[src/rtl/change_disp_pkg.sv]
// Shared types and constants for the change dispenser.
// State encodings are plain constants so older blocks can compare against them directly.
package change_disp_pkg;

    localparam int unsigned COIN_VALUE_RS = 10;
    localparam int unsigned CHANGE_W      = 3;

    typedef logic [2:0] disp_state_t;

    localparam disp_state_t IDLE     = 3'd0;
    localparam disp_state_t GATE     = 3'd1;
    localparam disp_state_t DISPENSE = 3'd2;
    localparam disp_state_t DONE     = 3'd3;
    localparam disp_state_t FAULT    = 3'd4;

endpackage

[src/rtl/sense_sync.sv]
// Two-flop synchroniser for an asynchronous opto input, followed by a rising-edge detector.
// rise is a one-cycle pulse two clocks after the pin goes high.
module sense_sync (
    input  logic clk,
    input  logic rst,
    input  logic async_in,
    output logic rise
);

    logic meta_q;
    logic sync_q;
    logic prev_q;

    always_ff @(posedge clk or negedge rst) begin
        if (!rst) begin
            meta_q <= 1'b0;
            sync_q <= 1'b0;
            prev_q <= 1'b0;
        end else begin
            meta_q <= async_in;
            sync_q <= meta_q;
            prev_q <= sync_q;
        end
    end

    assign rise = sync_q & ~prev_q;

endmodule

[src/rtl/change_dispenser.sv]
// Vend-downstream stage: opens the product gate, then runs the coin hopper until the owed change
// is counted, with a per-coin timeout. Optional coin ledger enabled by `CHANGE_LEDGER_EN.
module change_dispenser
    import change_disp_pkg::*;
#(
    parameter int unsigned GATE_CYCLES  = 4,
    parameter int unsigned COIN_TIMEOUT = 1000,
    parameter int unsigned LEDGER_W     = 16
) (
    input  logic                clk,
    input  logic                rst,
    input  logic                vend,
    input  logic [CHANGE_W-1:0] change,
    input  logic                hopper_sense,
    input  logic                fault_clr,
    output logic                product_gate,
    output logic                motor_en,
    output logic                busy,
    output logic                done,
    output logic                fault,
    output logic [CHANGE_W-1:0] coins_left,
    output logic                overrun,
    output logic [LEDGER_W-1:0] coins_paid
);

    localparam int unsigned GCW = $clog2(GATE_CYCLES + 1);
    localparam int unsigned TW  = $clog2(COIN_TIMEOUT + 1);

    localparam logic [GCW-1:0] GATE_LOAD  = GCW'(GATE_CYCLES - 1);
    localparam logic [TW-1:0]  TIMER_LAST = TW'(COIN_TIMEOUT - 1);
    localparam logic [TW-1:0]  TIMER_SAT  = TW'(COIN_TIMEOUT);

    disp_state_t         state_q, state_d;
    logic [GCW-1:0]      gate_cnt_q, gate_cnt_d;
    logic [CHANGE_W-1:0] coins_left_q, coins_left_d;
    logic [TW-1:0]       timer_q, timer_d;
    logic                overrun_q, overrun_d;
    logic                vend_q;
    logic                vend_rise;
    logic                coin_evt;

    sense_sync u_hopper_sync (
        .clk      (clk),
        .rst      (rst),
        .async_in (hopper_sense),
        .rise     (coin_evt)
    );

    assign vend_rise = vend & ~vend_q;

    always_comb begin
        state_d      = state_q;
        gate_cnt_d   = gate_cnt_q;
        coins_left_d = coins_left_q;
        timer_d      = timer_q;
        overrun_d    = overrun_q;

        unique case (state_q)
            IDLE: begin
                if (vend_rise) begin
                    state_d      = GATE;
                    coins_left_d = change;
                    gate_cnt_d   = GATE_LOAD;
                end
            end
            GATE: begin
                if (gate_cnt_q == '0) begin
                    timer_d = '0;
                    state_d = (coins_left_q == '0) ? DONE : DISPENSE;
                end else begin
                    gate_cnt_d = gate_cnt_q - 1'b1;
                end
            end
            DISPENSE: begin
                // A coin seen on the timeout cycle still counts.
                if (coin_evt) begin
                    timer_d = '0;
                    if (coins_left_q != '0) begin
                        coins_left_d = coins_left_q - 1'b1;
                    end
                    if (coins_left_q <= CHANGE_W'(1)) begin
                        state_d = DONE;
                    end
                end else if (timer_q >= TIMER_LAST) begin
                    state_d = FAULT;
                end else if (timer_q != TIMER_SAT) begin
                    timer_d = timer_q + 1'b1;
                end
            end
            DONE: begin
                state_d = IDLE;
            end
            FAULT: begin
                if (fault_clr) begin
                    state_d      = IDLE;
                    coins_left_d = '0;
                end
            end
            default: begin
                state_d = IDLE;
            end
        endcase

        if (fault_clr) begin
            overrun_d = 1'b0;
        end else if (vend_rise && (state_q != IDLE)) begin
            overrun_d = 1'b1;
        end
    end

    always_ff @(posedge clk or negedge rst) begin
        if (!rst) begin
            state_q      <= IDLE;
            gate_cnt_q   <= '0;
            coins_left_q <= '0;
            timer_q      <= '0;
            overrun_q    <= 1'b0;
            vend_q       <= 1'b0;
        end else begin
            state_q      <= state_d;
            gate_cnt_q   <= gate_cnt_d;
            coins_left_q <= coins_left_d;
            timer_q      <= timer_d;
            overrun_q    <= overrun_d;
            vend_q       <= vend;
        end
    end

    // Outputs decode straight from state so reset drops the motor without waiting for a clock.
    assign product_gate = (state_q == GATE);
    assign motor_en     = (state_q == DISPENSE);
    assign busy         = (state_q != IDLE);
    assign done         = (state_q == DONE);
    assign fault        = (state_q == FAULT);
    assign coins_left   = coins_left_q;
    assign overrun      = overrun_q;

`ifdef CHANGE_LEDGER_EN
    logic                coin_accept;
    logic [LEDGER_W-1:0] ledger_q;

    assign coin_accept = (state_q == DISPENSE) && coin_evt;

    always_ff @(posedge clk or negedge rst) begin
        if (!rst) begin
            ledger_q <= '0;
        end else if (coin_accept) begin
            ledger_q <= ledger_q + 1'b1;
        end
    end

    assign coins_paid = ledger_q;
`else
    assign coins_paid = '0;
`endif

endmodule
[config.mk]
export PLATFORM = ihp-sg13g2
export DESIGN_NAME = change_dispenser
export DESIGN_NICKNAME = d
export VERILOG_FILES = /design/src/rtl/change_disp_pkg.sv /design/src/rtl/sense_sync.sv /design/src/rtl/change_dispenser.sv
export SDC_FILE = /design/constraint.sdc
export NUM_CORES = 1
export LEC_CHECK = 0
export BUFFER_PORTS_ARGS = -buffer_cell sg13g2_buf_2
export CORE_MARGIN = 22
export CORE_UTILIZATION = 25
export DETAILED_ROUTE_END_ITERATION = 16
export PLACE_DENSITY = 0.53
export SETUP_SLACK_MARGIN = 0.5
export SLEW_MARGIN = 20
export SYNTH_ARGS = -nofsm -noshare
export SYNTH_HDL_FRONTEND = slang
export SYNTH_SLANG_ARGS = --single-unit
[constraint.sdc]
create_clock -name clk -period 1.33 [get_ports clk]
set_clock_uncertainty 0.2 [all_clocks]
set_input_delay 0.0665 -clock clk [delete_from_list [all_inputs] [get_ports clk]]
set_output_delay 0.0665 -clock clk [all_outputs]
set_load 0.01 [all_outputs]
[ihp-sg13g2_excerpts/config.mk]
# Excerpt of ihp-sg13g2/config.mk
# The design's config.mk overrides what is set with ?=.
export DONT_USE_CELLS += \
sg13g2_lgcp_1 \
sg13g2_sighold \
sg13g2_slgcp_1 \
sg13g2_dfrbp_2
export IO_PLACER_V ?= Metal2
export IO_PLACER_H ?= Metal3
export MIN_ROUTING_LAYER    ?= Metal2
export MAX_ROUTING_LAYER    ?= Metal5
[ihp-sg13g2_excerpts/tech.lef]
# Excerpt of ihp-sg13g2/lef/sg13g2_tech.lef
LAYER Metal1
  TYPE ROUTING ;
  DIRECTION HORIZONTAL ;
  PITCH 0.42 ;
  WIDTH 0.16 ;
END Metal1
LAYER Metal2
  TYPE ROUTING ;
  DIRECTION VERTICAL ;
  PITCH 0.48 ;
  WIDTH 0.20 ;
END Metal2
LAYER Metal3
  TYPE ROUTING ;
  DIRECTION HORIZONTAL ;
  PITCH 0.42 ;
  WIDTH 0.20 ;
END Metal3
LAYER Metal4
  TYPE ROUTING ;
  DIRECTION VERTICAL ;
  PITCH 0.48 ;
  WIDTH 0.20 ;
END Metal4
LAYER Metal5
  TYPE ROUTING ;
  DIRECTION HORIZONTAL ;
  PITCH 0.42 ;
  WIDTH 0.20 ;
END Metal5
# Excerpt of ihp-sg13g2/lef/sg13g2_stdcell.lef
SITE CoreSite
  CLASS CORE ;
  SIZE 0.48 BY 3.78 ;
END CoreSite
[ihp-sg13g2_excerpts/setRC.tcl]
# Excerpt of ihp-sg13g2/setRC.tcl
# Resistance in kohm and capacitance in pF, per um of wire. Final timing uses extracted values instead.
set_layer_rc -layer Metal2 -resistance 2.53519E-03 -capacitance 1.69121E-04
set_layer_rc -layer Metal3 -resistance 1.54329E-03 -capacitance 1.82832E-04
set_layer_rc -layer Metal4 -resistance 6.31424E-04 -capacitance 1.66454E-04
set_layer_rc -layer Metal5 -resistance 6.84051E-04 -capacitance 8.57431E-05
set_wire_rc -signal -resistance 2.07259E-03 -capacitance 1.73072E-04
set_wire_rc -clock -resistance 2.48603E-03 -capacitance 1.44812E-04
[ihp-sg13g2_excerpts/cells.lib]
/* Excerpt of the cell library that the flow read, with its values unchanged. It holds, for a
   selection of cell families, the type with the most instances after synthesis (run 1). Some cells
   of the worst setup path after synthesis (run 1) are included. Some of that path's arcs have their
   delay table, with only the index points near the path's slews and loads. Other cells, attributes
   and tables are omitted. */
/* ihp-sg13g2/lib/sg13g2_stdcell_typ_1p20V_25C.lib */
library (sg13g2_stdcell_typ_1p20V_25C) {
  delay_model : table_lookup;
  capacitive_load_unit (1,pf);
  leakage_power_unit : "1pW";
  time_unit : "1ns";
  voltage_unit : "1V";
  nom_temperature : 25;
  nom_voltage : 1.2;
  operating_conditions (sg13g2_stdcell_typ_1p20V_25C) {
    process : 1;
    temperature : 25;
    voltage : 1.2;
  }
  lu_table_template (TIMING_DELAY_7x7ds1) {
    variable_1 : input_net_transition;
    variable_2 : total_output_net_capacitance;
  }
  cell (sg13g2_a21oi_1) {
    area : 9.072;
    cell_leakage_power : 114.477;
    pin (Y) {
      direction : "output";
      function : "!((A1*A2)+B1)";
    }
    pin (A1) {
      direction : "input";
      capacitance : 0.00301392;
      rise_capacitance : 0.00298592;
      fall_capacitance : 0.00304192;
    }
    pin (A2) {
      direction : "input";
      capacitance : 0.00304949;
      rise_capacitance : 0.00309582;
      fall_capacitance : 0.00300316;
    }
    pin (B1) {
      direction : "input";
      capacitance : 0.00287829;
      rise_capacitance : 0.0029488;
      fall_capacitance : 0.00280779;
    }
  }
  cell (sg13g2_and4_1) {
    area : 14.5152;
    pin (X) {
      direction : "output";
      function : "(A*B*C*D)";
      timing () {
        related_pin : "D";
        timing_sense : positive_unate;
        timing_type : combinational;
        cell_fall (TIMING_DELAY_7x7ds1) {
          index_1 ("0.0186, 0.0966");
          index_2 ("0.001, 0.0234");
          values ( \
            "0.0755129, 0.13527", \
            "0.115428, 0.175677" \
          );
        }
      }
    }
    pin (A) {
      direction : "input";
      capacitance : 0.00236977;
      rise_capacitance : 0.0023564;
      fall_capacitance : 0.00238314;
    }
    pin (B) {
      direction : "input";
      capacitance : 0.00249579;
      rise_capacitance : 0.00253026;
      fall_capacitance : 0.00246131;
    }
    pin (C) {
      direction : "input";
      capacitance : 0.00249119;
      rise_capacitance : 0.00253497;
      fall_capacitance : 0.00244741;
    }
    pin (D) {
      direction : "input";
      capacitance : 0.00249915;
      rise_capacitance : 0.00255237;
      fall_capacitance : 0.00244592;
    }
  }
  cell (sg13g2_buf_1) {
    area : 7.2576;
    cell_leakage_power : 110.317;
    pin (X) {
      direction : "output";
      function : "A";
    }
    pin (A) {
      direction : "input";
      capacitance : 0.00226339;
      rise_capacitance : 0.00229273;
      fall_capacitance : 0.00223405;
    }
  }
  cell (sg13g2_buf_4) {
    area : 14.5152;
    pin (X) {
      direction : "output";
      function : "A";
      timing () {
        related_pin : "A";
        timing_sense : positive_unate;
        timing_type : combinational;
        cell_fall (TIMING_DELAY_7x7ds1) {
          index_1 ("0.0186, 0.0966, 0.174");
          index_2 ("0.001, 0.0936");
          values ( \
            "0.0624446, 0.126646", \
            "0.0998451, 0.165055", \
            "0.124525, 0.191821" \
          );
        }
      }
    }
    pin (A) {
      direction : "input";
      capacitance : 0.00370215;
      rise_capacitance : 0.0038592;
      fall_capacitance : 0.00354511;
    }
  }
  cell (sg13g2_dfrbpq_1) {
    area : 48.9888;
    cell_leakage_power : 510.516;
    pin (Q) {
      direction : "output";
      function : "IQ";
      timing () {
        related_pin : "CLK";
        timing_sense : non_unate;
        timing_type : rising_edge;
        cell_fall (TIMING_DELAY_7x7ds1) {
          index_1 ("0.0186, 0.0966");
          index_2 ("0.001, 0.0234");
          values ( \
            "0.154285, 0.209118", \
            "0.191894, 0.246853" \
          );
        }
      }
    }
    pin (CLK) {
      direction : "input";
      capacitance : 0.00276968;
      rise_capacitance : 0.00296935;
      fall_capacitance : 0.00253673;
    }
    pin (D) {
      direction : "input";
      capacitance : 0.00141962;
      rise_capacitance : 0.00140953;
      fall_capacitance : 0.00142972;
    }
    pin (RESET_B) {
      direction : "input";
      capacitance : 0.00508666;
      rise_capacitance : 0.00509659;
      fall_capacitance : 0.00507838;
    }
    ff (IQ,IQN) {
      clear : "RESET_B'";
      clocked_on : "CLK";
      next_state : "D";
    }
  }
  cell (sg13g2_inv_1) {
    area : 5.4432;
    cell_leakage_power : 63.0032;
    pin (Y) {
      direction : "output";
      function : "!(A)";
    }
    pin (A) {
      direction : "input";
      capacitance : 0.00286745;
      rise_capacitance : 0.0029192;
      fall_capacitance : 0.00281571;
    }
  }
  cell (sg13g2_mux2_2) {
    area : 19.9584;
    pin (X) {
      direction : "output";
      function : "(!S*A0)+(S*A1)";
      timing () {
        related_pin : "A1";
        timing_sense : positive_unate;
        timing_type : combinational;
        cell_fall (TIMING_DELAY_7x7ds1) {
          index_1 ("0.0186, 0.0966");
          index_2 ("0.001, 0.0468, 0.078");
          values ( \
            "0.117097, 0.20561, 0.244723", \
            "0.1503, 0.239162, 0.278747" \
          );
        }
      }
    }
    pin (A0) {
      direction : "input";
      capacitance : 0.00277208;
      rise_capacitance : 0.00281155;
      fall_capacitance : 0.0027326;
    }
    pin (A1) {
      direction : "input";
      capacitance : 0.00287527;
      rise_capacitance : 0.00291488;
      fall_capacitance : 0.00283566;
    }
    pin (S) {
      direction : "input";
      capacitance : 0.00504218;
      rise_capacitance : 0.0050886;
      fall_capacitance : 0.00499575;
    }
  }
  cell (sg13g2_nand2b_2) {
    area : 14.5152;
    pin (Y) {
      direction : "output";
      function : "!(!A_N*B)";
      timing () {
        related_pin : "A_N";
        timing_sense : positive_unate;
        timing_type : combinational;
        cell_fall (TIMING_DELAY_7x7ds1) {
          index_1 ("0.0186, 0.0966");
          index_2 ("0.001, 0.0468");
          values ( \
            "0.0842136, 0.188233", \
            "0.122387, 0.226631" \
          );
        }
      }
    }
    pin (A_N) {
      direction : "input";
      capacitance : 0.00219968;
      rise_capacitance : 0.00223209;
      fall_capacitance : 0.00216728;
    }
    pin (B) {
      direction : "input";
      capacitance : 0.00561566;
      rise_capacitance : 0.00570838;
      fall_capacitance : 0.00552294;
    }
  }
  cell (sg13g2_o21ai_1) {
    area : 9.072;
    cell_leakage_power : 126.64;
    pin (Y) {
      direction : "output";
      function : "!((A1+A2)*B1)";
    }
    pin (A1) {
      direction : "input";
      capacitance : 0.00337155;
      rise_capacitance : 0.00346418;
      fall_capacitance : 0.00327892;
    }
    pin (A2) {
      direction : "input";
      capacitance : 0.0033406;
      rise_capacitance : 0.00352754;
      fall_capacitance : 0.00315366;
    }
    pin (B1) {
      direction : "input";
      capacitance : 0.00320963;
      rise_capacitance : 0.00329962;
      fall_capacitance : 0.00311964;
    }
  }
  cell (sg13g2_or3_2) {
    area : 14.5152;
    pin (X) {
      direction : "output";
      function : "(A+B+C)";
      timing () {
        related_pin : "C";
        timing_sense : positive_unate;
        timing_type : combinational;
        cell_fall (TIMING_DELAY_7x7ds1) {
          index_1 ("0.0186, 0.0966, 0.174");
          index_2 ("0.001, 0.0468");
          values ( \
            "0.14715, 0.238257", \
            "0.176926, 0.267841", \
            "0.204113, 0.29589" \
          );
        }
      }
    }
    pin (A) {
      direction : "input";
      capacitance : 0.00258569;
      rise_capacitance : 0.00259398;
      fall_capacitance : 0.00257739;
    }
    pin (B) {
      direction : "input";
      capacitance : 0.00252154;
      rise_capacitance : 0.00255633;
      fall_capacitance : 0.00248675;
    }
    pin (C) {
      direction : "input";
      capacitance : 0.00239671;
      rise_capacitance : 0.002495;
      fall_capacitance : 0.00229842;
    }
  }
}
# [Word-level counts from Yosys, hierarchy flattened]
# Cells that the tools add are included.
[word_totals] reg_bits=24 in_bits=8 out_inout_bits=25 elab_cells=69
[classes] n_addsub=3 magnitude_cmp=2 eq_ne=15 mux=22 n_bitwise=4 reduce_logical=14
[ops] cell="10-bit two-way mux" n=4
[ops] cell="3-bit two-way mux" n=11
[ops] cell="10-bit case mux with 2 select lines" n=1
[ops] cell="3-bit case mux with 4 select lines" n=1
[ops] cell="10-bit by 1-bit adder with 10-bit output (second input constant)" n=1
[ops] cell="10-bit >= comparator (second input constant)" n=1
[ops] cell="10-bit inequality test (second input constant)" n=1
[ops] cell="5-bit AND reduction" n=2
[ops] cell="3-bit zero test" n=3
[ops] cell="3-bit case mux with 3 select lines" n=1
[ops] cell="3-bit nonzero test" n=3
[ops] cell="3-bit by 2-bit equality test with 1-bit output (second input constant)" n=2
[ops] cell="2-bit by 1-bit inequality test with 1-bit output (second input constant)" n=3
[ops] cell="2-bit inequality test (second input constant)" n=3
[ops] cell="3-bit by 1-bit inequality test with 1-bit output (second input constant)" n=2
[ops] cell="3-bit case mux with 2 select lines" n=1
[ops] cell="2-bit nonzero test" n=3
[ops] cell="3-bit by 1-bit subtractor with 3-bit output (second input constant)" n=2
[ops] cell="4-bit AND reduction" n=1
[ops] cell="3-bit by 1-bit equality test with 1-bit output (second input constant)" n=1
[ops] cell="3-bit equality test (second input constant)" n=1
[ops] cell="3-bit by 1-bit <= comparator with 1-bit output (second input constant)" n=1
[ops] cell="1-bit two-way mux" n=3
[ops] cell="3-bit by 2-bit inequality test with 1-bit output (second input constant)" n=1
[ops] cell="other kinds (5)" n=7

# [Longest topological paths before layout]
# Gate-level depths: netlist (run 1).
[depth] word_depth=5 depth_mapped=7 ltp_nobuf=6

# [By module]
# A second synthesis (run 1) with hierarchy kept.
[hier_totals] cells_unflattened=168 area_unflattened_um2=2530.8
[modules_own_cells] mod="change_dispenser" n_inst=1 cells_each=164 area_per_inst_um2=2371.2 seq_area_each_um2=1028.8
[modules_own_cells] mod="sense_sync" n_inst=1 cells_each=4 area_per_inst_um2=159.7 seq_area_each_um2=147.0

# [Worst setup path after synthesis (run 1)]
# OpenSTA, ideal clock, no wires.
[synth_timing] kind="flip-flop to flip-flop" from="register timer_q[0]" to="register timer_q[0]" setup_ns=0.123 arrival_ns=0.891 required_ns=1.007 slack_ns=0.116 stages_incl_launch_ff=7 n_path_buf=1 synth_period_minus_slack_ns=1.214 path_cell_list="dfrbpq_1 > and3_1 > buf_4 > or3_2 > and4_1 > nand2b_2 > mux2_2"
[synth_between] elab_chain_cells=5
[synth_rtl] element="start, declared" line_no="change_dispenser.sv:36" text="logic [TW-1:0] timer_q, timer_d;"
[synth_rtl] element="start signal, assigned" line_no="change_dispenser.sv:123" text="timer_q <= timer_d;"
[synth_rtl] element="10-bit by 1-bit adder with 10-bit output" line_no="change_dispenser.sv:87" text="timer_d = timer_q + 1'b1;"
[synth_rtl] element="10-bit two-way mux" line_no="change_dispenser.sv:86" text="end else if (timer_q != TIMER_SAT) begin"
[synth_rtl] element="10-bit two-way mux" line_no="change_dispenser.sv:84" text="end else if (timer_q >= TIMER_LAST) begin"
[synth_rtl] element="10-bit two-way mux" line_no="change_dispenser.sv:76" text="if (coin_evt) begin"
[synth_rtl] element="10-bit case mux with 2 select lines" line_no="change_dispenser.sv:58" text="unique case (state_q)"
# Parallel ways exist; a longest one is shown, timed or not. The select of a mux whose other input is x is not followed.
# A chain may end at the register's enable or synchronous reset.

# [Final worst setup path (run 1)]
[layout_timing] from="register state_q[0]" to="register coins_left_q[0] (netlist: coins_left[0])"
[layout_between] elab_chain_cells=3
[layout_rtl] element="start, declared" line_no="change_dispenser.sv:33" text="disp_state_t state_q, state_d;"
[layout_rtl] element="start signal, assigned" line_no="change_dispenser.sv:120" text="state_q <= state_d;"
[layout_rtl] element="3-bit by 2-bit equality test with 1-bit output, or another cell as far along" line_no="change_dispenser.sv:58"
[layout_rtl] element="2-bit by 1-bit inequality test with 1-bit output (no source line), or another cell as far along"
[layout_rtl] element="5-bit AND reduction (no source line)"
[layout_rtl] element="end signal, assigned" line_no="change_dispenser.sv:122" text="coins_left_q <= coins_left_d;"
[layout_rtl] element="end, declared" line_no="change_dispenser.sv:35" text="logic [CHANGE_W-1:0] coins_left_q, coins_left_d;"
# Parallel ways exist; a longest one is shown, timed or not.

# [Use of the excerpt's cells after synthesis (run 1)]
[synth_cell_usage] cell="dfrbpq_1" n=24 total_area_um2=1175.7
[synth_cell_usage] cell="buf_1" n=16 total_area_um2=116.1
[synth_cell_usage] cell="a21oi_1" n=14 total_area_um2=127.0
[synth_cell_usage] cell="o21ai_1" n=10 total_area_um2=90.7
[synth_cell_usage] cell="inv_1" n=9 total_area_um2=49.0
[synth_cell_usage] cell="nand2b_2" n=2 total_area_um2=29.0
[synth_cell_usage] cell="mux2_2" n=1 total_area_um2=20.0
[synth_cell_usage] cell="and4_1" n=1 total_area_um2=14.5
[synth_cell_usage] cell="buf_4" n=1 total_area_um2=14.5
[synth_cell_usage] cell="or3_2" n=1 total_area_um2=14.5
[synth_cell_usage] cell="other types (26)" n=72 total_area_um2=751.0
[synth_cell_usage] cell="total" n=151 total_area_um2=2402.1

# [Slew, load and delay along the worst setup path after synthesis (run 1)]
# OpenSTA, ideal clock, no wires.
[synth_launch] kind="flip-flop to flip-flop" launch_clk_at_ns=0.0000
[synth_path_arcs] cell="dfrbpq_1" pins="CLK -> Q" edge_in_out="rise -> fall" input_slew_ns=0.0000 fanout=5 load_cap_pF=0.0157 arc_delay_ns=0.1812 t_out_ns=0.1812
[synth_path_arcs] cell="and3_1" pins="A -> X" edge_in_out="fall -> fall" input_slew_ns=0.0566 fanout=1 load_cap_pF=0.0036 arc_delay_ns=0.0838 t_out_ns=0.2651
[synth_path_arcs] cell="buf_4" pins="A -> X" edge_in_out="fall -> fall" input_slew_ns=0.0246 fanout=7 load_cap_pF=0.0182 arc_delay_ns=0.0772 t_out_ns=0.3423
[synth_path_arcs] cell="or3_2" pins="C -> X" edge_in_out="fall -> fall" input_slew_ns=0.0291 fanout=3 load_cap_pF=0.0082 arc_delay_ns=0.1655 t_out_ns=0.5078
[synth_path_arcs] cell="and4_1" pins="D -> X" edge_in_out="fall -> fall" input_slew_ns=0.0491 fanout=2 load_cap_pF=0.0046 arc_delay_ns=0.1008 t_out_ns=0.6086
[synth_path_arcs] cell="nand2b_2" pins="A_N -> Y" edge_in_out="fall -> fall" input_slew_ns=0.0295 fanout=5 load_cap_pF=0.0222 arc_delay_ns=0.1376 t_out_ns=0.7462
[synth_path_arcs] cell="mux2_2" pins="A1 -> X" edge_in_out="fall -> fall" input_slew_ns=0.0822 fanout=1 load_cap_pF=0.0014 arc_delay_ns=0.1450 t_out_ns=0.8912
[synth_capture] arrival_ns=0.8912 required_ns=1.0068 slack_ns=0.1155

==> summary.md, run 1 <==
| Metric | Value |
|---|---|
| R2r setup slk | `approximately 99 ps` |
| DRT Pass-1 Iters | `4` |
| First-pass GRT wire length | `7850 um` |
| Reg2reg end | `coins_left[0]` |
| Max transition margin | `91.1%` |
| Sequential area share after synthesis | `approximately half` |
| Slew of the pin with the lowest slew margin | `223 ps` |
| Power Density | `between 700 and 800 mW/mm^2` |
| Crit Path Max Fanout | `5` |
| Critical Path End Type | `register` |
| Switching power | `about 0.7 mW` |
| Post-Syn Area | `approximately 0.0024 mm^2` |
| Post-route insts no fill | `226` |
| Final Power | `2.62 mW` |
| I/O Pins | `33` |
| Int Pwr | `roughly 1.9 mW` |
| Top FF cell, synth | `dfrbpq_1` |
| Seq pwr share | `48.7%` |
| Antenna diodes | `0` |
| Leak pwr | `between 300 and 400 nW` |
| RSZ-0062 raised after global routing | `true` |
| Metal3 Use GR | `under 10%` |
| Max Slew Vio Count | `0` |
| Clock transition at path regs | `50 ps` |
| Core ar. | `0.00925 mm^2` |
| Setup_tns | `0 ps` |
| Crit share post-route | `roughly 90%` |
| Area growth syn-to-layout | `37.2%` |
| Gr ovfl total | `0` |
| Synth warnings | `1` |
| R2r startpoint | `state_q[0]` |
| Most used routing layer | `Metal2` |
| Dpl cells | `roughly 180` |
| Root buffer cell | `buf_4` |
| Maximum clock path buffer count | `2` |
| Fill cells | `604` |
| Synthesized area per cell | `approximately 16 um^2` |
| Synth cell types | `36` |
| Vias | `1226` |
| Detail Placement HPWL | `approximately 3400 um` |
| GP Congestion | `0.504` |
| Metal2 Track Usage GR | `under 10%` |
| Critical Path AT | `between 1000 and 1500 ps` |
| Setup violations, final | `0` |
| Post-route ant nets | `0` |
| Sw frac | `a little over a quarter` |
| Final Net Count | `233` |
| Hold path depth | `4` |
| Vias in the first global route | `around 1200` |
| Util after Layout | `a little over a third` |
| Largest net degree at the start of global routing | `9` |
| Initial detailed-routing violation count | `80` |
| Most common cell after layout, fill and taps aside | `buf_1` |
| TritonCTS Buffers | `5` |
| Max-cap violations | `0` |
| Startpoint types | `register` |
| Vias per cell | `between 5 and 6` |
| Required @ worst endpoint | `approximately 1200 ps` |
| Most frequent cells in the layout | `buf_1 (34), buf_2 (23), tielo (16)` |
| Die area | `between 0.02 and 0.025 mm^2` |
| IO Port Bufs | `16` |
| Max-fanout violation count | `0` |
| Die Ht | `about 140 um` |
| CTS tree | `built` |
| Row count | `25` |
| DRC violation count after routing | `0` |
| Share of cells above drive strength 1 | `33.2%` |
| Violated checks | `negative hold slack` |
| F_max | `812 MHz` |
| Run status | `finished with violations` |
| Final hold vios | `2` |
| GR Layer Usage Metal4 | `0%` |
| Hold Path Class | `in2reg` |
| Hold Crit Endpoint | `coins_left[0]` |
| CP Class | `reg2reg` |
| Routed wire per std cell | `about 23 um` |
| Seq cells post-synth | `24` |
| Tap Cells | `0` |
| Hold Startpoint | `change[0]` |
| Hold_buf cts | `7` |
| Total track usage | `~3.5%` |
| Mapped Cells | `approximately 150` |
| Initial core utilization | `26.0%` |
| Worst skew pair latency | `between 150 and 200 ps` |
| H-Tree Depth | `2` |
| Combinational fraction of design power | `between 30% and 40%` |
| Final worst path period need | `~1200 ps` |
| Worst hold slack | `-39.7 ps` |
| Cell count of the worst reg-to-reg path | `6` |
| Clock sink count | `24` |
| Initial antenna violation count | `0` |
| VDD IR max | `~5.5 mV` |
| Clock power frac | `12.6%` |
| Chip width | `142 um` |
| Final WL | `5100 um` |
| Critical Path Source | `state_q[0]` |
[power groups by stage]
stage	Combinational (mW)	Clock (mW)	Sequential [mW]
after floorplan	0.427	0	1.28
after global placement	0.636	0	1.29
after detailed placement	0.630	0	1.29
after CTS	0.892	0.340	1.27
after global routing	1.10	0.370	1.29
final	1.02	0.329	1.27
[repair_timing]
item,in CTS,in global routing
resized for setup,30,10
setup buffers,27,6
pin swaps,18,7
endpoints found under the hold margin,12,1
endpoints found under the setup margin,26,30
[critical path, cell delays in order (launching register included)]
cell	delay, ps
dfrbpq_2	190
nand2b_2	130
buf_1	80
nor4_1	140
mux2_2	170
nor2b_1	100
mux2_1	90
[final cells by class]
type,count,area (um^2),area share (%)
inverters,10,63.5,1.93
multi-input cells,98,1080,32.7
tie cells,16,116,3.52
repair buffers,70,751,22.8
clock buffers,8,94.3,2.86
flip-flops and latches,24,1190,36.2
[Yosys cell counts, types with 2 or more instances]
library cell	instances	area share [%]
and3_1	2	1.1
dfrbpq_1	24	49
nor4_1	2	0.91
mux2_1	3	2.3
a21o_1	5	2.6
a221oi_1	2	1.2
inv_1	9	2.0
xor2_1	2	1.2
buf_1	16	4.8
or2_1	4	1.5
nand2b_2	2	1.2
a22oi_1	4	1.8
o21ai_1	10	3.8
and2_1	6	2.3
a21oi_1	14	5.3
nand2b_1	5	1.9
nor2b_1	4	1.5
nor2b_2	3	1.6
nor3_1	3	1.1
nand4_1	3	1.4
nor2_1	8	2.4
nand2_1	6	1.8
[routing by layer]
metal | part of all wire (%) | up-vias | wire, um
Metal2 | 54 | 546 | 2750
Metal5 | 0 | - | 0
Metal3 | 44 | 21 | 2240
Metal4 | 2.1 | 0 | 107
Metal1 | - | 659 | -
[logic make-up (layout without fill, tap and decap cells)]
group	Yosys count	after routing	synth area share, %
AOI/OAI and AO/OA	36	36	15.3
muxes	4	4	3.10
other	1	16	0.302
and+or+nand+nor	56	56	22.8
buffers and inverters	28	88	8.31
DFF	24	24	48.9
xor gates and xnor gates	2	2	1.21
[sequential cells by signal, summed over array words and instances (netlist names)]
register,flops
timer_q,10
coins_left,3
gate_cnt_q,3
state_q,3
overrun,1
u_hopper_sync.meta_q,1
u_hopper_sync.prev_q,1
u_hopper_sync.sync_q,1
vend_q,1
[stage by stage]
step / worst slack [ps] / instance area, um^2
after global routing: 31.3 / 3290
final: 98.6 / 3290
after detailed placement: 78.5 / 2630
after floorplan: 131 / 2520
after CTS: 129 / 3170
after global placement: 66.1 / 2630
[worst max-delay path by stage]
| stage | slack [ps] | depth (start not counted) | end |
|---|---|---|---|
| detailed placement | 80 | 6 | timer_q[6] |
| global placement | 70 | 6 | timer_q[1] |
| finish | 100 | 6 | coins_left[0] |
| global route | 30 | 6 | timer_q[1] |
| floorplan | 130 | 6 | timer_q[0] |
| CTS | 130 | 6 | timer_q[1] |
Note: power is estimated with default switching activity, not from simulation.
==> run 2, diff against run 1 <==
==> constraint.sdc (replaced) <==
create_clock -name clk -period 1.23 [get_ports clk]
set_clock_uncertainty 0.2 [all_clocks]
set_input_delay 0.0615 -clock clk [delete_from_list [all_inputs] [get_ports clk]]
set_output_delay 0.0615 -clock clk [all_outputs]
set_load 0.01 [all_outputs]
==> run 2 against run 1 <==
The run still ends with negative hold slack unresolved. Global-route usage is 0.22 points lower. Total power is 7.5% higher. Non-clock buffer count is 2 lower. Critical path depth stayed put. Largest cell class unchanged. Fmax is 3.7% higher. Largest power group unchanged. Critical path type unchanged.
==> summary.md, run 2 (synthesis gave the netlist of run 1 again) <==
| Metric | Value |
|---|---|
| Critical Path AT | `1060 ps (-50 ps)` |
| Crit-path slowest cell | `dfrbpq_2` |
| Crit share post-route | `96.5% (+3.9 points)` |
| VDD IR max | `9.76 mV (+79%)` |
| CTS tree | `built` |
| Worst skew pair latency | `190 ps (about the same)` |
| Max transition margin | `91.1% (about the same)` |
| Max-cap violations | `0 (unchanged)` |
| Total track usage | `3.32% (-0.22 points)` |
| Fill cells | `607 (+0.50%)` |
| Final hold vios | `4 (+2)` |
| DRC violation count after routing | `0 (unchanged)` |
| Final Power | `2.82 mW (+7.5%)` |
| Gr ovfl total | `0 (unchanged)` |
| IO Port Bufs | `16 (unchanged)` |
| Routed wire per std cell | `21.7 um (-4.0%)` |
| Power Density | `874 mW/mm^2 (+10%)` |
| Slew of the pin with the lowest slew margin | `222 ps (-0.653 ps)` |
| Tap Cells | `0 (unchanged)` |
| DRT Pass-1 Iters | `4 (unchanged)` |
| Worst hold slack | `-161 ps (-121 ps)` |
| Most flops, register | `timer_q` |
| Leak pwr | `394 nW (+1.0%)` |
| Initial antenna violation count | `0 (unchanged)` |
| Critical Path End Type | `register` |
| Hold Path Class | `in2reg` |
| Vias per cell | `5.23 (-3.5%)` |
| Maximum clock path buffer count | `2 (unchanged)` |
| Violated checks | `negative hold slack` |
| Max reg flops | `10 (unchanged)` |
| F_max | `842 MHz (+3.7%)` |
| Worst Path Buf+Inv | `1 (unchanged)` |
| Vias in the first global route | `1178 (-4.5%)` |
| Crit Path Max Fanout | `5 (unchanged)` |
| Run status | `finished with violations` |
| Initial detailed-routing violation count | `39 (-51%)` |
| Post-route ant nets | `0 (unchanged)` |
| Startpoint types | `register` |
| Die Ht | `142 um (unchanged)` |
| Vias | `1162 (-5.2%)` |
| Row count | `25 (unchanged)` |
| CP Class | `reg2reg` |
| Final WS setup | `42.9 ps (-55.7 ps)` |
| Setup violations, final | `0 (unchanged)` |
| Die area | `0.0202 mm^2 (unchanged)` |
| Most common cell after layout, fill and taps aside | `buf_1` |
| Share of cells above drive strength 1 | `28.4% (-4.8 points)` |
| Antenna diodes | `0 (unchanged)` |
| Chip width | `142 um (unchanged)` |
| Core ar. | `0.00925 mm^2 (unchanged)` |
| Clock sink count | `24 (unchanged)` |
| CP top delay family | `simple AND/OR/NAND/NOR gates` |
| Final WL | `4810 um (-5.7%)` |
| RSZ-0062 raised after global routing | `true` |
| Clock transition at path regs | `40 ps (about the same)` |
| Final Net Count | `231 (-0.86%)` |
| Area growth syn-to-layout | `34.1%` |
| Crit path largest cell delay | `200 ps (about the same)` |
| Required @ worst endpoint | `1110 ps (-100 ps)` |
| H-Tree Depth | `2 (unchanged)` |
| First-pass GRT wire length | `7340 um (-6.4%)` |
| Hold_buf cts | `4 (-3)` |
| Setup WS pre-CTS | `8.36 ps (-70.1 ps)` |
| Max-fanout violation count | `0 (unchanged)` |
| GP Congestion | `0.503 (about the same)` |
| CP cell instances | `nand2b_2, buf_4, nor4_2, mux2_2, nor2b_2, mux2_1` |
| TritonCTS Buffers | `5 (unchanged)` |
| Initial core utilization | `26.0% (unchanged)` |
| I/O Pins | `33 (unchanged)` |
| Most frequent cells in the layout | `buf_1 (35), dfrbpq_1 (20), buf_2 (20)` |
| Max Slew Vio Count | `0 (unchanged)` |
| Largest net degree at the start of global routing | `9 (unchanged)` |
| Root buffer cell | `buf_4` |
| Detail Placement HPWL | `3630 um (+6.2%)` |
| Final worst path period need | `1190 ps (-44.3 ps)` |
run 2: through the flow:
stage,cell area (um^2),TNS [ps],utilization (%),instances
after floorplan,2520,0,-,166
after global placement,2730,0,29.5,190
after detailed placement,2730,0,29.5,190
after CTS,3080,0,33.3,215
after global routing,3220,-218,34.8,222
final,3220,0,34.8,222
run 2: repair_timing:
action                                 4_1_cts  5_1_grt
setup endpoints to repair                   29       29
endpoints found under the hold margin       10        3
pin swaps                                    5        6
gates resized for setup                     17       14
setup buffers                               15        7
run 2: per-layer routing:
metal	GRT usage (%)	wire length, um
Metal5	0	0
Metal4	0	34
Metal3	5.65	2140
Metal2	7.91	2640
run 2: tightest hold or removal path, delay by kind of cell:
kind / cells / cell delay [ps]
buffers and inverters: 1 / 60
AND/OR/NAND/NOR: 1 / 40
AO/OA/AOI/OAI: 1 / 40
run 2: power by group:
part | internal, mW | switching [mW] | total, mW
registers | 1.28 | 0.0798 | 1.36
clock network | 0.159 | 0.156 | 0.316
logic | 0.648 | 0.495 | 1.14
total | 2.09 | 0.731 | 2.82
run 2: path summary, 6_finish.rpt:
check	from	to	slack, ps	cells past startpoint
worst max-delay path	state_q[0]	coins_left[0]	40	6
worst min-delay path	change[2]	coins_left[2]	-160	3
worst max register to register	state_q[0]	coins_left[0]	40	6
worst min register to register	u_hopper_sync.meta_q	u_hopper_sync.sync_q	0	0
max in group asynchronous	rst	timer_q[1]	550	2
min in group asynchronous	rst	coins_left[2]	10	2
run 2: cell type report:
| cell class | instances | area, um^2 | area share, % |
|---|---|---|---|
| timing repair buffer | 68 | 720 | 22.4 |
| clock buffer | 6 | 79.8 | 2.48 |
| sequential | 24 | 1180 | 36.7 |
| inverter | 10 | 61.7 | 1.91 |
| multi-input combinational | 98 | 1060 | 32.9 |
| tie | 16 | 116 | 3.60 |
==> run 3, diff against run 2 <==
--- a/config.mk
+++ b/config.mk
@@ -6,6 +6,7 @@
 export NUM_CORES = 1
 export LEC_CHECK = 0
 export BUFFER_PORTS_ARGS = -buffer_cell sg13g2_buf_2
+export CORE_ASPECT_RATIO = 0.9
 export CORE_MARGIN = 22
 export CORE_UTILIZATION = 25
 export DETAILED_ROUTE_END_ITERATION = 16
==> run 3 against run 2 <==
The run still ends with negative hold slack unresolved. Global-route usage grew 0.059 points. First-iteration DRC count is 120% higher. Count of clock-buffer cells in the layout rose by 2. Clock power grew 14%.
==> summary.md, run 3 (synthesis gave the netlist of run 1 again) <==
| Metric | Value |
|---|---|
| Run status | `finished with violations` |
| Violated checks | `negative hold slack` |
| Root buffer cell | `buf_4` |
| R2r startpoint | `state_q[0]` |
| Most frequent cells in the layout | `buf_1 (31), buf_2 (23), dfrbpq_1 (20)` |
| Reg2reg end | `timer_q[1]` |
| Die Ht | `137 um (-3.5%)` |
| Chip width | `147 um (+3.7%)` |
| Clock transition at path regs | `50 ps (about the same)` |
| Max transition margin | `90.6% (-0.57 points)` |
| Initial detailed-routing violation count | `84 (+120%)` |
| Dpl cell area | `0.00274 mm^2 (+0.60%)` |
| Hold Startpoint | `change[2]` |
| IO Port Bufs | `16 (unchanged)` |
| Hold path depth | `3 (unchanged)` |
| I/O Pins | `33 (unchanged)` |
| Vias per cell | `5.42 (+3.6%)` |
| Post-route insts no fill | `217 (-2.3%)` |
| Antenna diodes | `0 (unchanged)` |
| Final hold vios | `8 (+4)` |
| Gr ovfl total | `0 (unchanged)` |
| Final worst path period need | `1200 ps (+12.5 ps)` |
| Fill cells | `615 (+1.3%)` |
| Dpl cells | `193 (+1.6%)` |
| Initial core utilization | `25.7% (-0.30 points)` |
| Switching power | `0.741 mW (+1.4%)` |
| Maximum clock path buffer count | `2 (unchanged)` |
| Max-cap violations | `0 (unchanged)` |
| DRC violation count after routing | `0 (unchanged)` |
| Most flops, register | `timer_q` |
| Slew of the pin with the lowest slew margin | `236 ps (+14.2 ps)` |
| Routed wire per std cell | `22.3 um (+2.7%)` |
| DRT Pass-1 Iters | `4 (unchanged)` |
| Post-route cell area | `0.00315 mm^2 (-2.4%)` |
| Area growth syn-to-layout | `31.0%` |
| CTS tree | `built` |
| First-pass GRT wire length | `7520 um (+2.3%)` |
| Critical Path AT | `1080 ps (+20 ps)` |
| Post-route ant nets | `0 (unchanged)` |
| Crit Path Max Fanout | `5 (unchanged)` |
| Core ar. | `0.00936 mm^2 (+1.2%)` |
| TritonCTS Buffers | `5 (unchanged)` |
| Leak pwr | `405 nW (+2.8%)` |
| Vias in the first global route | `1228 (+4.2%)` |
| F_max | `834 MHz (-1.0%)` |
| Row count | `24 (-4.0%)` |
| GP Congestion | `0.493 (-2.1%)` |
| Max Slew Vio Count | `0 (unchanged)` |
| Share of cells above drive strength 1 | `30.4% (+2.0 points)` |
| Hold Path Class | `in2reg` |
| Detail Placement HPWL | `3590 um (-0.89%)` |
| Cell count of the worst reg-to-reg path | `7 (+1)` |
| Hold_buf cts | `3 (-1)` |
| Die area | `0.0202 mm^2 (about the same)` |
| Final WL | `4830 um (+0.37%)` |
| VDD IR max | `4.24 mV (-57%)` |
| Final Net Count | `224 (-3.0%)` |
| RSZ-0062 raised after global routing | `true` |
| Max-fanout violation count | `0 (unchanged)` |
| Largest net degree at the start of global routing | `9 (unchanged)` |
| Worst hold slack | `-173 ps (-12.7 ps)` |
| H-Tree Depth | `2 (unchanged)` |
| Tap Cells | `0 (unchanged)` |
| Total track usage | `3.38% (+0.059 points)` |
| R2r setup slk | `30 ps (about the same)` |
| Required @ worst endpoint | `1110 ps (about the same)` |
| Worst skew pair latency | `200 ps (about the same)` |
| Util after Layout | `33.6% (-1.2 points)` |
| Combinational fraction of design power | `38.2% (-2.4 points)` |
| Setup violations, final | `0 (unchanged)` |
| CP Class | `reg2reg` |
| Clock sink count | `24 (unchanged)` |
| Initial antenna violation count | `0 (unchanged)` |
| Crit share post-route | `97.5% (+1.0 points)` |
| Seq pwr share | `48.7% (+0.5 points)` |
| Sw frac | `26.8% (+0.86 points)` |
| Vias | `1177 (+1.3%)` |
| Power Density | `879 mW/mm^2 (+0.51%)` |
| Most common cell after layout, fill and taps aside | `buf_1` |
| Critical Path End Type | `register` |
| Max reg flops | `10 (unchanged)` |
| Hold Crit Endpoint | `coins_left[2]` |
| Startpoint types | `register` |
| Int Pwr | `2.02 mW (-3.0%)` |
| Clock power frac | `13.1% (+1.9 points)` |
[run 3: changes by cell type in the layout (fill, tap and decap cells not counted), sizes merged]
cell / before / now
buf: 70 / 66
dlygate4sd3: 4 / 3
[run 3: cell type report]
cell class	instances	area [um^2]	area share [%]
Multi-Input combinational cell	98	1070	34.1
Inverter	10	61.7	1.96
Clock buffer	8	94.3	3.00
Tie cell	16	116	3.69
Timing Repair Buffer	61	617	19.6
Sequential cell	24	1180	37.6
[run 3: routing by layer]
layer	wire length [um]	global-route usage (%)
Metal4	68	0
Metal2	2430	7.64
Metal5	0	0
Metal3	2330	6.05
[run 3: how the worst max path moves through the flow]
| stage | depth (start not counted) | to | slack [ps] | from |
|---|---|---|---|---|
| 2_1_floorplan | 6 | timer_q[0] | 30 | timer_q[2] |
| 3_3_place_gp | 6 | coins_left[1] | 30 | state_q[1] |
| 3_5_place_dp | 6 | coins_left[0] | 10 | state_q[0] |
| 4_1_cts | 7 | timer_q[1] | 30 | state_q[0] |
| 5_1_grt | 7 | timer_q[7] | -70 | state_q[0] |
| 6_report | 7 | timer_q[1] | 30 | state_q[0] |
[run 3: power groups by stage]
stage          logic (mW)  registers (mW)  clock network [mW]
3_3_place_gp        0.800            1.35                   0
3_5_place_dp        0.792            1.35                   0
4_1_cts             0.977            1.34               0.374
6_report             1.06            1.35               0.361
5_1_grt              1.15            1.36               0.405
2_1_floorplan       0.462            1.39                   0
[run 3: per-stage QoR]
| stage | TNS (ps) | power, mW | worst slack, ps |
|---|---|---|---|
| 2_1_floorplan | 0 | 1.85 | 31.2 |
| 3_3_place_gp | 0 | 2.15 | 27.1 |
| 3_5_place_dp | 0 | 2.14 | 12.0 |
| 4_1_cts | 0 | 2.69 | 26.7 |
| 5_1_grt | -530 | 2.92 | -67.9 |
| 6_report | 0 | 2.76 | 30.4 |
[run 3: critical path: stages, from the launching register on]
cell and delay (ps):
dfrbpq_2 200, nand2b_2 110, buf_2 90, nor2_2 80
and4_1 160, nand2b_2 120, inv_4 50, o21ai_1 70
[run 3: what timing repair did]
item | CTS | global route
hold endpoints to repair | 12 | 7
setup buffers | 12 | 1
pin swaps | 9 | 10
resized for setup | 20 | 11
endpoints found under the setup margin | 29 | 29
